`src/rtl/fetch_unit_pkg.sv`:
```
// fetch_unit_pkg: shared types and constants for the instruction fetch stage.
// Word width, PC step, FSM state encoding and the {pc, inst} queue entry.
package fetch_unit_pkg;

   localparam int unsigned WORD_W  = 32;
   localparam logic [31:0] PC_STEP = 32'd4;

   typedef logic [WORD_W-1:0] word_t;

   typedef enum logic [1:0] {
      S_REQ  = 2'd0,
      S_WAIT = 2'd1,
      S_DROP = 2'd2
   } state_t;

   typedef struct packed {
      word_t pc;
      word_t inst;
   } entry_t;

   function automatic word_t align_word(input word_t a);
      return {a[31:2], 2'b00};
   endfunction

endpackage

```
`src/rtl/fetch_unit_if.sv`:
```
// fetch_unit_if: imem req/gnt/rvalid bus, decode valid/ready bus and redirect.
// master = fetch stage side, slave = memory/decode/resolve environment side.
interface fetch_unit_if;
   import fetch_unit_pkg::*;

   logic  imem_req;
   word_t imem_addr;
   logic  imem_gnt;
   logic  imem_rvalid;
   word_t imem_rdata;
   logic  inst_valid;
   logic  inst_ready;
   word_t inst;
   word_t inst_pc;
   logic  redirect;
   word_t redirect_pc;

   modport master (
      output imem_req, imem_addr,
      input  imem_gnt, imem_rvalid, imem_rdata,
      output inst_valid, inst, inst_pc,
      input  inst_ready,
      input  redirect, redirect_pc
   );

   modport slave (
      input  imem_req, imem_addr,
      output imem_gnt, imem_rvalid, imem_rdata,
      input  inst_valid, inst, inst_pc,
      output inst_ready,
      output redirect, redirect_pc
   );

endinterface

```
`src/rtl/fetch_buf.sv`:
```
// fetch_buf: 2-entry {pc, inst} FIFO with registered head, push/pop/flush.
// Ports: clk, reset, flush, push, wdata, pop -> valid, head, count.
module fetch_buf
   import fetch_unit_pkg::*;
(
   input  logic       clk,
   input  logic       reset,
   input  logic       flush,
   input  logic       push,
   input  entry_t     wdata,
   input  logic       pop,
   output logic       valid,
   output entry_t     head,
   output logic [1:0] count
);

   entry_t     head_q, head_d;
   entry_t     tail_q, tail_d;
   logic [1:0] count_q, count_d;

   // head_q is always the oldest entry, so outputs come straight from flops
   always_comb begin
      head_d  = head_q;
      tail_d  = tail_q;
      count_d = count_q;
      if (flush) begin
         count_d = 2'd0;
      end else begin
         unique case ({push, pop})
            2'b10: begin
               if (count_q == 2'd0) head_d = wdata;
               else                 tail_d = wdata;
               count_d = count_q + 2'd1;
            end
            2'b01: begin
               head_d  = tail_q;
               count_d = count_q - 2'd1;
            end
            2'b11: begin
               if (count_q == 2'd1) begin
                  head_d = wdata;
               end else begin
                  head_d = tail_q;
                  tail_d = wdata;
               end
            end
            default: ;
         endcase
      end
   end

   always_ff @(posedge clk) begin
      if (reset) begin
         head_q  <= '0;
         tail_q  <= '0;
         count_q <= 2'd0;
      end else begin
         head_q  <= head_d;
         tail_q  <= tail_d;
         count_q <= count_d;
      end
   end

   assign valid = (count_q != 2'd0);
   assign head  = head_q;
   assign count = count_q;

endmodule

```
`src/rtl/fetch_unit.sv`:
```
// fetch_unit: PC, request FSM and credit logic feeding a 2-entry inst queue.
// Ports: clk, reset, bus (fetch_unit_if.master: imem, decode, redirect).
module fetch_unit
   import fetch_unit_pkg::*;
#(
   parameter word_t RESET_PC = 32'h0000_0000
)
(
   input  logic clk,
   input  logic reset,
   fetch_unit_if.master bus
);

   state_t     state_q, state_d;
   word_t      pc_q, pc_d;
   word_t      req_pc_q, req_pc_d;
   logic [1:0] count;
   logic       outstanding;
   logic       credit_ok;
   logic       req;
   logic       fire;
   logic       push;
   logic       pop;
   logic       valid;
   entry_t     head;

   // a word in flight already owns a queue slot
   assign outstanding = (state_q != S_REQ);
   assign credit_ok   = ({1'b0, count} + {2'b00, outstanding}) < 3'd2;
   assign req         = ~reset & (state_q == S_REQ) & credit_ok;
   assign fire        = req & bus.imem_gnt;
   assign pop         = valid & bus.inst_ready;

   always_comb begin
      state_d  = state_q;
      pc_d     = pc_q;
      req_pc_d = req_pc_q;
      push     = 1'b0;
      unique case (state_q)
         S_REQ: begin
            if (fire) begin
               req_pc_d = pc_q;
               pc_d     = pc_q + PC_STEP;
               state_d  = bus.redirect ? S_DROP : S_WAIT;
            end
         end
         S_WAIT: begin
            if (bus.imem_rvalid) begin
               push    = ~bus.redirect;
               state_d = S_REQ;
            end else if (bus.redirect) begin
               state_d = S_DROP;
            end
         end
         S_DROP: begin
            if (bus.imem_rvalid) state_d = S_REQ;
         end
         default: state_d = S_REQ;
      endcase
      if (bus.redirect) pc_d = align_word(bus.redirect_pc);
   end

   always_ff @(posedge clk) begin
      if (reset) begin
         state_q  <= S_REQ;
         pc_q     <= RESET_PC;
         req_pc_q <= '0;
      end else begin
         state_q  <= state_d;
         pc_q     <= pc_d;
         req_pc_q <= req_pc_d;
      end
   end

   fetch_buf u_buf (
      .clk   (clk),
      .reset (reset),
      .flush (bus.redirect),
      .push  (push),
      .wdata ('{pc: req_pc_q, inst: bus.imem_rdata}),
      .pop   (pop),
      .valid (valid),
      .head  (head),
      .count (count)
   );

   assign bus.imem_req   = req;
   assign bus.imem_addr  = pc_q;
   assign bus.inst_valid = valid;
   assign bus.inst       = head.inst;
   assign bus.inst_pc    = head.pc;

endmodule
```
`src/flat_wrapper.sv`:
```
// flat-port wrapper written by rule: the top's interface ports become plain ports
module fetch_unit_flat import fetch_unit_pkg::*;
#(
   parameter word_t RESET_PC = 32'h0000_0000
)
  (clk, reset, bus_imem_req, bus_imem_addr, bus_imem_gnt, bus_imem_rvalid, bus_imem_rdata, bus_inst_valid, bus_inst, bus_inst_pc, bus_inst_ready, bus_redirect, bus_redirect_pc);
  fetch_unit_if bus_i ();
  input  logic clk;
  input  logic reset;
  output wire logic [$bits(bus_i.imem_req)-1:0] bus_imem_req;
  output wire logic [$bits(bus_i.imem_addr)-1:0] bus_imem_addr;
  input wire logic [$bits(bus_i.imem_gnt)-1:0] bus_imem_gnt;
  input wire logic [$bits(bus_i.imem_rvalid)-1:0] bus_imem_rvalid;
  input wire logic [$bits(bus_i.imem_rdata)-1:0] bus_imem_rdata;
  output wire logic [$bits(bus_i.inst_valid)-1:0] bus_inst_valid;
  output wire logic [$bits(bus_i.inst)-1:0] bus_inst;
  output wire logic [$bits(bus_i.inst_pc)-1:0] bus_inst_pc;
  input wire logic [$bits(bus_i.inst_ready)-1:0] bus_inst_ready;
  input wire logic [$bits(bus_i.redirect)-1:0] bus_redirect;
  input wire logic [$bits(bus_i.redirect_pc)-1:0] bus_redirect_pc;
  assign bus_imem_req = bus_i.imem_req;
  assign bus_imem_addr = bus_i.imem_addr;
  assign bus_i.imem_gnt = bus_imem_gnt;
  assign bus_i.imem_rvalid = bus_imem_rvalid;
  assign bus_i.imem_rdata = bus_imem_rdata;
  assign bus_inst_valid = bus_i.inst_valid;
  assign bus_inst = bus_i.inst;
  assign bus_inst_pc = bus_i.inst_pc;
  assign bus_i.inst_ready = bus_inst_ready;
  assign bus_i.redirect = bus_redirect;
  assign bus_i.redirect_pc = bus_redirect_pc;
  fetch_unit #(.RESET_PC(RESET_PC)) u_core (.clk(clk), .reset(reset), .bus(bus_i));
endmodule
```
`config.mk`:
```
export PLATFORM = ihp-sg13g2
export DESIGN_NAME = fetch_unit_flat
export DESIGN_NICKNAME = d
export VERILOG_FILES = /design/src/rtl/fetch_unit_pkg.sv /design/src/rtl/fetch_unit_if.sv /design/src/rtl/fetch_buf.sv /design/src/rtl/fetch_unit.sv /design/src/flat_wrapper.sv
export SDC_FILE = /design/constraint.sdc
export NUM_CORES = 1
export LEC_CHECK = 0
export BUFFER_PORTS_ARGS = -buffer_cell sg13g2_buf_1
export CAP_MARGIN = 25
export CORE_UTILIZATION = 50
export DETAILED_ROUTE_END_ITERATION = 10
export PLACE_DENSITY = 0.72
export SKIP_CTS_REPAIR_TIMING = 1
export SLEW_MARGIN = 20
export SYNTH_ARGS = -nofsm -noshare
export SYNTH_HDL_FRONTEND = slang
export SYNTH_SLANG_ARGS = --single-unit
```
`constraint.sdc`:
```
create_clock -name clk -period 2.54 [get_ports clk]
set_clock_uncertainty 0.1 [all_clocks]
set_input_delay 0.254 -clock clk [delete_from_list [all_inputs] [get_ports clk]]
set_output_delay 0.254 -clock clk [all_outputs]
set_load 0.01 [all_outputs]
```
# == Word-level counts from Yosys, hierarchy flattened ==
# Index checks and enable logic that the tools add are counted.
# Widths: inputs -> output; s select.
# totals
ff_bits,196
output_inout_bits,98
elab_cells,65
# classes
add_sub_neg,4
n_lt_le_gt_ge,1
eq_ne,12
mux,18
bitwise,6
reduce_logical,15
# ops
op,count
$mux 64,4
$pmux 64 s3,1
$pmux 64 s2,1
$mux 32,3
$add 32x3->32 const B,1
$reduce_bool 2->1,6
$mux 2,5
$ne 2x2->1 const B,4
$eq 2x1->1 const B,3
$eq 2x2->1 const B,3
$pmux 2 s3,1
$reduce_and 3->1,2
$and 1x1->1,4
$logic_not 2->1,2
$pmux 2 s2,1
$reduce_and 2->1,2
$reduce_and 4->1,1
$add 2x1->3,1
$lt 3x2->1 const B,1
$ne 3x3->1 const B,1
$reduce_bool 3->1,1
$add 2x1->2 const B,1
$mux 1,2
$ne 2x1->1 const B,1
other kinds (3),4

# == Longest topological paths before layout ==
# depth
depth_word,8
mapped_depth,9
ltp_nobuf,6

# == Hierarchy ==
# A second synthesis with hierarchy kept.
# hier_totals
hier_cells,1018
area_unflattened_um2,17741.1
# by_module_without_submodules
module,n_inst,cells_per_inst,area_each_um2,seq_area_each_um2
fetch_buf,1,663,11918.7,6368.5
fetch_unit,1,355,5822.4,3037.3

# == Worst setup path before layout ==
# No wires, ideal clock.
# synth_timing
path_type,input to register
startpoint,in reset
endpoint,"reg u_core.pc_q[20], in the netlist u_core.bus.imem_addr[20]"
arrival_ns,1.202
slack_ns,1.109
cell_stages,9
n_path_buf,3
cell_sequence,buf_2 or4_1 buf_4 inv_8 nand3_1 buf_2 nor4_1 mux2_1 nor3_1
# synth_between
elab_chain_len,6
# synth_rtl
element,line_no,text
start: declaration,flat_wrapper.sv:9,input logic reset;
$not 1->1,fetch_unit.sv:30,assign req = ~reset & (state_q == S_REQ) & credit_ok;
$and 1x1->1 (2 in series),fetch_unit.sv:30,
named net bus_imem_req,flat_wrapper.sv:10,output wire logic [$bits(bus_i.imem_req)-1:0] bus_imem_req;
$and 1x1->1,fetch_unit.sv:31,assign fire = req & bus.imem_gnt;
$reduce_bool 2->1 (no line),-,
$reduce_and 2->1 (no line),-,
end signal: assignment,fetch_unit.sv:70,pc_q <= pc_d;
end: declaration,fetch_unit.sv:15,"word_t pc_q, pc_d;"
# The timed path passes the listed nets, and every way through them passes these cells.
# A chain may end at the register's enable or synchronous reset.

# == Worst setup path after layout ==
# layout_timing
startpoint,"reg u_core.u_buf.count_q[1], in the netlist u_core.u_buf.count[1]"
endpoint,"reg u_core.pc_q[29], in the netlist u_core.bus.imem_addr[29]"
# layout_between
elab_chain_len,6
# layout_rtl
element,line_no,text
start: declaration,fetch_buf.sv:19,"logic [1:0] count_q, count_d;"
start signal: assignment,fetch_buf.sv:60,count_q <= count_d;
$add 2x1->3,fetch_unit.sv:29,"assign credit_ok = ({1'b0, count} + {2'b00, outstanding}) < 3'd2;"
$lt 3x2->1,fetch_unit.sv:29,
$and 1x1->1,fetch_unit.sv:30,
$and 1x1->1,fetch_unit.sv:31,
$reduce_bool 2->1 (no line),-,
$reduce_and 2->1 (no line),-,
# No other way between the ends.

==> impl_metrics.csv <==
group,metric,value,unit
outcome,status,"complete, but fails checks",
outcome,failed_checks,"max-fanout violations",
synth,synth_ff_type,"sg13g2_dfrbpq_1",
critical_path,timing.rr.end,"u_core.bus.imem_addr[29]$_SDFFE_PP0P_",
clock_tree,cts.sinks,188,
placed_design,port-buffer-count,161,
critical_path,timing_worst_setup_path_type,"flip-flop to flip-flop",
floorplanning,fp.dieH,217.7,um
grt,grt_max_degree,17,
sta,fanout_violations,1,
critical_path,ff2ff_setup_slack,0.69,ns
route,detail_route.wl_per_cell,22.51,um
synth,post_synthesis_instance_area,0.01669,mm2
route,detailed_routing_iteration_count_for_the_pre_antenna_repair_pass,5,
sta,rsz0062_at_grt,"no",
sta,finalHoldViolations,0,
floorplanning,initial_standard_cell_utilization_of_the_core,51.52,%
critical_path,r2r_start,"u_core.u_buf.count[1]$_SDFFE_PP0P_",
critical_path,worstPathMaxFanout,7,
grt,antenna_violations_before_repair,0,
sta,finalWorstPathRequiredPeriod,1.854,ns
synth,synth-seq-cells,188,
pwr,cellLeakagePower,795.2,nW
pwr,cellPowerDensity,331.2,mW/mm2
grt,groute.usage.overall,9.240,%
worst_hold_path,timing.hold.worst_path_depth,3,
floorplanning,die_area,0.04740,mm2
critical_path,worstSetupEndpointType,"flip-flop",
synth,netlist_instances,1032,
route,first_iter_violations,308,
worst_hold_path,worstHoldStart,"bus_redirect_pc[5]",
sta,max-slew-margin-rel,79.68,%
clock_tree,cts-root-to-sink-buffers,3,
critical_path,worst_ep_arrival_time,2.00,ns
synth,avgSynthCellArea,16.18,um2
floorplanning,well_tap_count,0,
worst_hold_path,min_path_type,"primary input to flip-flop",
layout,final_net_count,1576,
sta,tcrit_tclk_final,72.99,%
synth,synth-warning-count,1,
sta,worst_pin_slew,0.5094,ns
clock_tree,clock_tree_from_tritoncts,"done",
route,route.metal4.wl,1080,um
synth,synth.yosys.seq_area_share,55.17,%
floorplanning,rows,47,
sta,finalSetupTns,0,ns
placed_design,finalWeightedCongestion,0.5632,
layout,num_antenna_cells,0,
critical_path,worstSetupStartpoint,"u_core.u_buf.count[1]$_SDFFE_PP0P_",
critical_path,worst_setup_path_start_kind,"flip-flop",
floorplanning,top_level_ports,168,
floorplanning,die_width,217.7,um
critical_path,reg2regPathDepth,7,
route,routed_wl,33940,um
grt,grt_pass1_vias,8214,
sta,drv_slew,0,
pwr,post-layout-total-power,7.155,mW
worst_hold_path,min_delay_worst_endpoint,"u_core.bus.imem_addr[5]$_SDFFE_PP0P_",
sta,timing.final.setup_violations,0,
clock_tree,cell_at_the_root_of_the_clock_tree,"sg13g2_buf_8",
layout,fraction_of_layout_cells_with_a_size_suffix_above_1,4.178,%
route,via_count,8097,
critical_path,critical_path_required,2.68,ns
synth,synthDistinctLibCells,36,
sta,max_freq,539.4,MHz
clock_tree,numCtsBuffers,49,
route,via_per_inst,5.369,
clock_tree,insertion_delay,0.37,ns
job,max_cap_violations,0,
pwr,power.ir.vdd_worst,5650,uV
layout,areaGrowthSynthToFinish,29.39,%
floorplanning,design.core.area,0.03241,mm2
placed_design,post_dp_hpwl,25740,um
route,metal3_length,15770,um
sta,finalWorstSetupSlack,0.6861,ns
route,route.layer.metal2.wl,17090,um
route,drc,0,
clock_tree,cts_max_level,5,
route,ant_nets,0,
grt,globalRouteOverflowTotal,0,
placed_design,preCtsSetupSlack,0.6112,ns
clock_tree,clk_pin_slew,0.03,ns
grt,grt_first_pass_wirelength,52420,um
==> report_power, final <==
part	switching, mW	internal (mW)
registers	0.0416	4.07
clock network	0.890	1.87
logic	0.164	0.119
total	1.10	6.06
==> critical path, cell delays in order, from the launching register on <==
cell             delay [ns]
sg13g2_dfrbpq_1        0.22
sg13g2_or4_1           0.32
sg13g2_inv_8           0.04
sg13g2_buf_1           0.16
sg13g2_nand4_1         0.46
sg13g2_nor4_2          0.21
sg13g2_xnor2_1         0.13
sg13g2_a21oi_1         0.08
==> layout by cell type, fill, tap and decap left out, types with 3 or more instances in the layout <==
cell type / n
sg13g2_inv_1: 16
sg13g2_or4_1: 3
sg13g2_buf_8: 33
sg13g2_xor2_1: 4
sg13g2_nand4_1: 7
sg13g2_buf_1: 274
sg13g2_and2_1: 6
sg13g2_or2_1: 4
sg13g2_nor4_2: 7
sg13g2_nor3_1: 8
sg13g2_nor4_1: 9
sg13g2_xnor2_1: 18
sg13g2_dlygate4sd3_1: 58
sg13g2_tielo: 4
sg13g2_nand2_1: 270
sg13g2_tiehi: 188
sg13g2_buf_2: 3
sg13g2_mux2_1: 4
sg13g2_nor2_1: 19
sg13g2_nand3_1: 202
sg13g2_buf_16: 16
sg13g2_o21ai_1: 22
sg13g2_dfrbpq_1: 188
sg13g2_nor2b_1: 6
sg13g2_a21oi_1: 121
==> Yosys cell counts (2+ instances only) <==
cell	number	area, um2
sg13g2_nor4_1	9	97.98
sg13g2_nor3_1	8	72.58
sg13g2_xor2_1	4	58.06
sg13g2_o21ai_1	22	199.6
sg13g2_inv_1	12	65.32
sg13g2_a21oi_1	121	1098
sg13g2_nand3_1	202	1833
sg13g2_mux2_1	4	72.58
sg13g2_buf_1	45	326.6
sg13g2_nor4_2	7	152.4
sg13g2_xnor2_1	18	261.3
sg13g2_buf_2	42	381.0
sg13g2_or2_1	4	36.29
sg13g2_nand2_1	270	1960
sg13g2_nand3b_1	2	25.40
sg13g2_and2_1	6	54.43
sg13g2_nand4_1	7	76.20
sg13g2_nor2_1	19	137.9
sg13g2_or4_1	3	43.55
sg13g2_nand2b_1	2	18.14
sg13g2_and4_1	2	29.03
sg13g2_or3_1	2	25.40
sg13g2_nor2b_1	6	54.43
sg13g2_buf_8	4	94.35
sg13g2_buf_4	11	159.7
sg13g2_dfrbpq_1	188	9210
sg13g2_a21o_1	2	25.40
sg13g2_a221oi_1	2	29.03
==> metrics by stage <==
step / hold WS (ns) / instance area, um2 / instances / utilization, %
floorplan: 0.1718 / 18070 / 1222 / -
global placement: 0.1861 / 19130 / 1397 / 59.03
detailed placement: 0.1903 / 19130 / 1397 / 59.03
CTS: -0.06000 / 20650 / 1450 / 63.73
global route: 0.009442 / 21600 / 1508 / 66.66
finish: 0.003167 / 21600 / 1508 / 66.66
==> sequential cells by signal (all words and copies together), names as in the netlist <==
name                  flops
u_core.u_buf.head        62
u_core.req_pc_q          30
u_core.bus.imem_addr     30
u_core.state_q            2
u_core.u_buf.tail_q      62
u_core.u_buf.count        2
==> worst max path at each step <==
stage / end / slack, ns / depth (start not counted)
floorplan: u_core.bus.imem_addr[20]$_SDFFE_PP0P_ / 1.11 / 9
global route: u_core.bus.imem_addr[19]$_SDFFE_PP0P_ / 0.57 / 7
finish: u_core.bus.imem_addr[29]$_SDFFE_PP0P_ / 0.69 / 7
CTS: u_core.bus.imem_addr[29]$_SDFFE_PP0P_ / 0.72 / 7
detailed placement: u_core.bus.imem_addr[29]$_SDFFE_PP0P_ / 0.61 / 8
global placement: u_core.bus.imem_addr[29]$_SDFFE_PP0P_ / 0.66 / 8
==> cell families (layout without fill, tap and decap cells) <==
group / count (synthesis) / count (layout) / synth area share [%]
flip-flops: 188 / 188 / 55.17
AND/OR/NAND/NOR: 552 / 552 / 27.89
buffers and inverters: 115 / 401 / 6.260
XOR/XNOR: 22 / 22 / 1.913
other: 2 / 192 / 0.08695
AO/OA/AOI/OAI: 149 / 149 / 8.249
multiplexers: 4 / 4 / 0.4347
==> layer usage <==
layer	vias to the layer above	global-route usage (%)	share of wire, %
Metal5	-	0	0
Metal4	0	0.2314	3.2
Metal3	153	15.58	46
Metal2	3547	21.78	50
Metal1	4397	-	-
==> cell type report <==
class	instances	area, um2
clock buffer	49	1504
sequential	188	9210
clock inverter	4	21.77
timing repair buffer	335	2963
tie	192	1393
fill	1600	10800
multi-input combinational	727	6425
inverter	13	83.46
(Power assumes the default switching activity.)
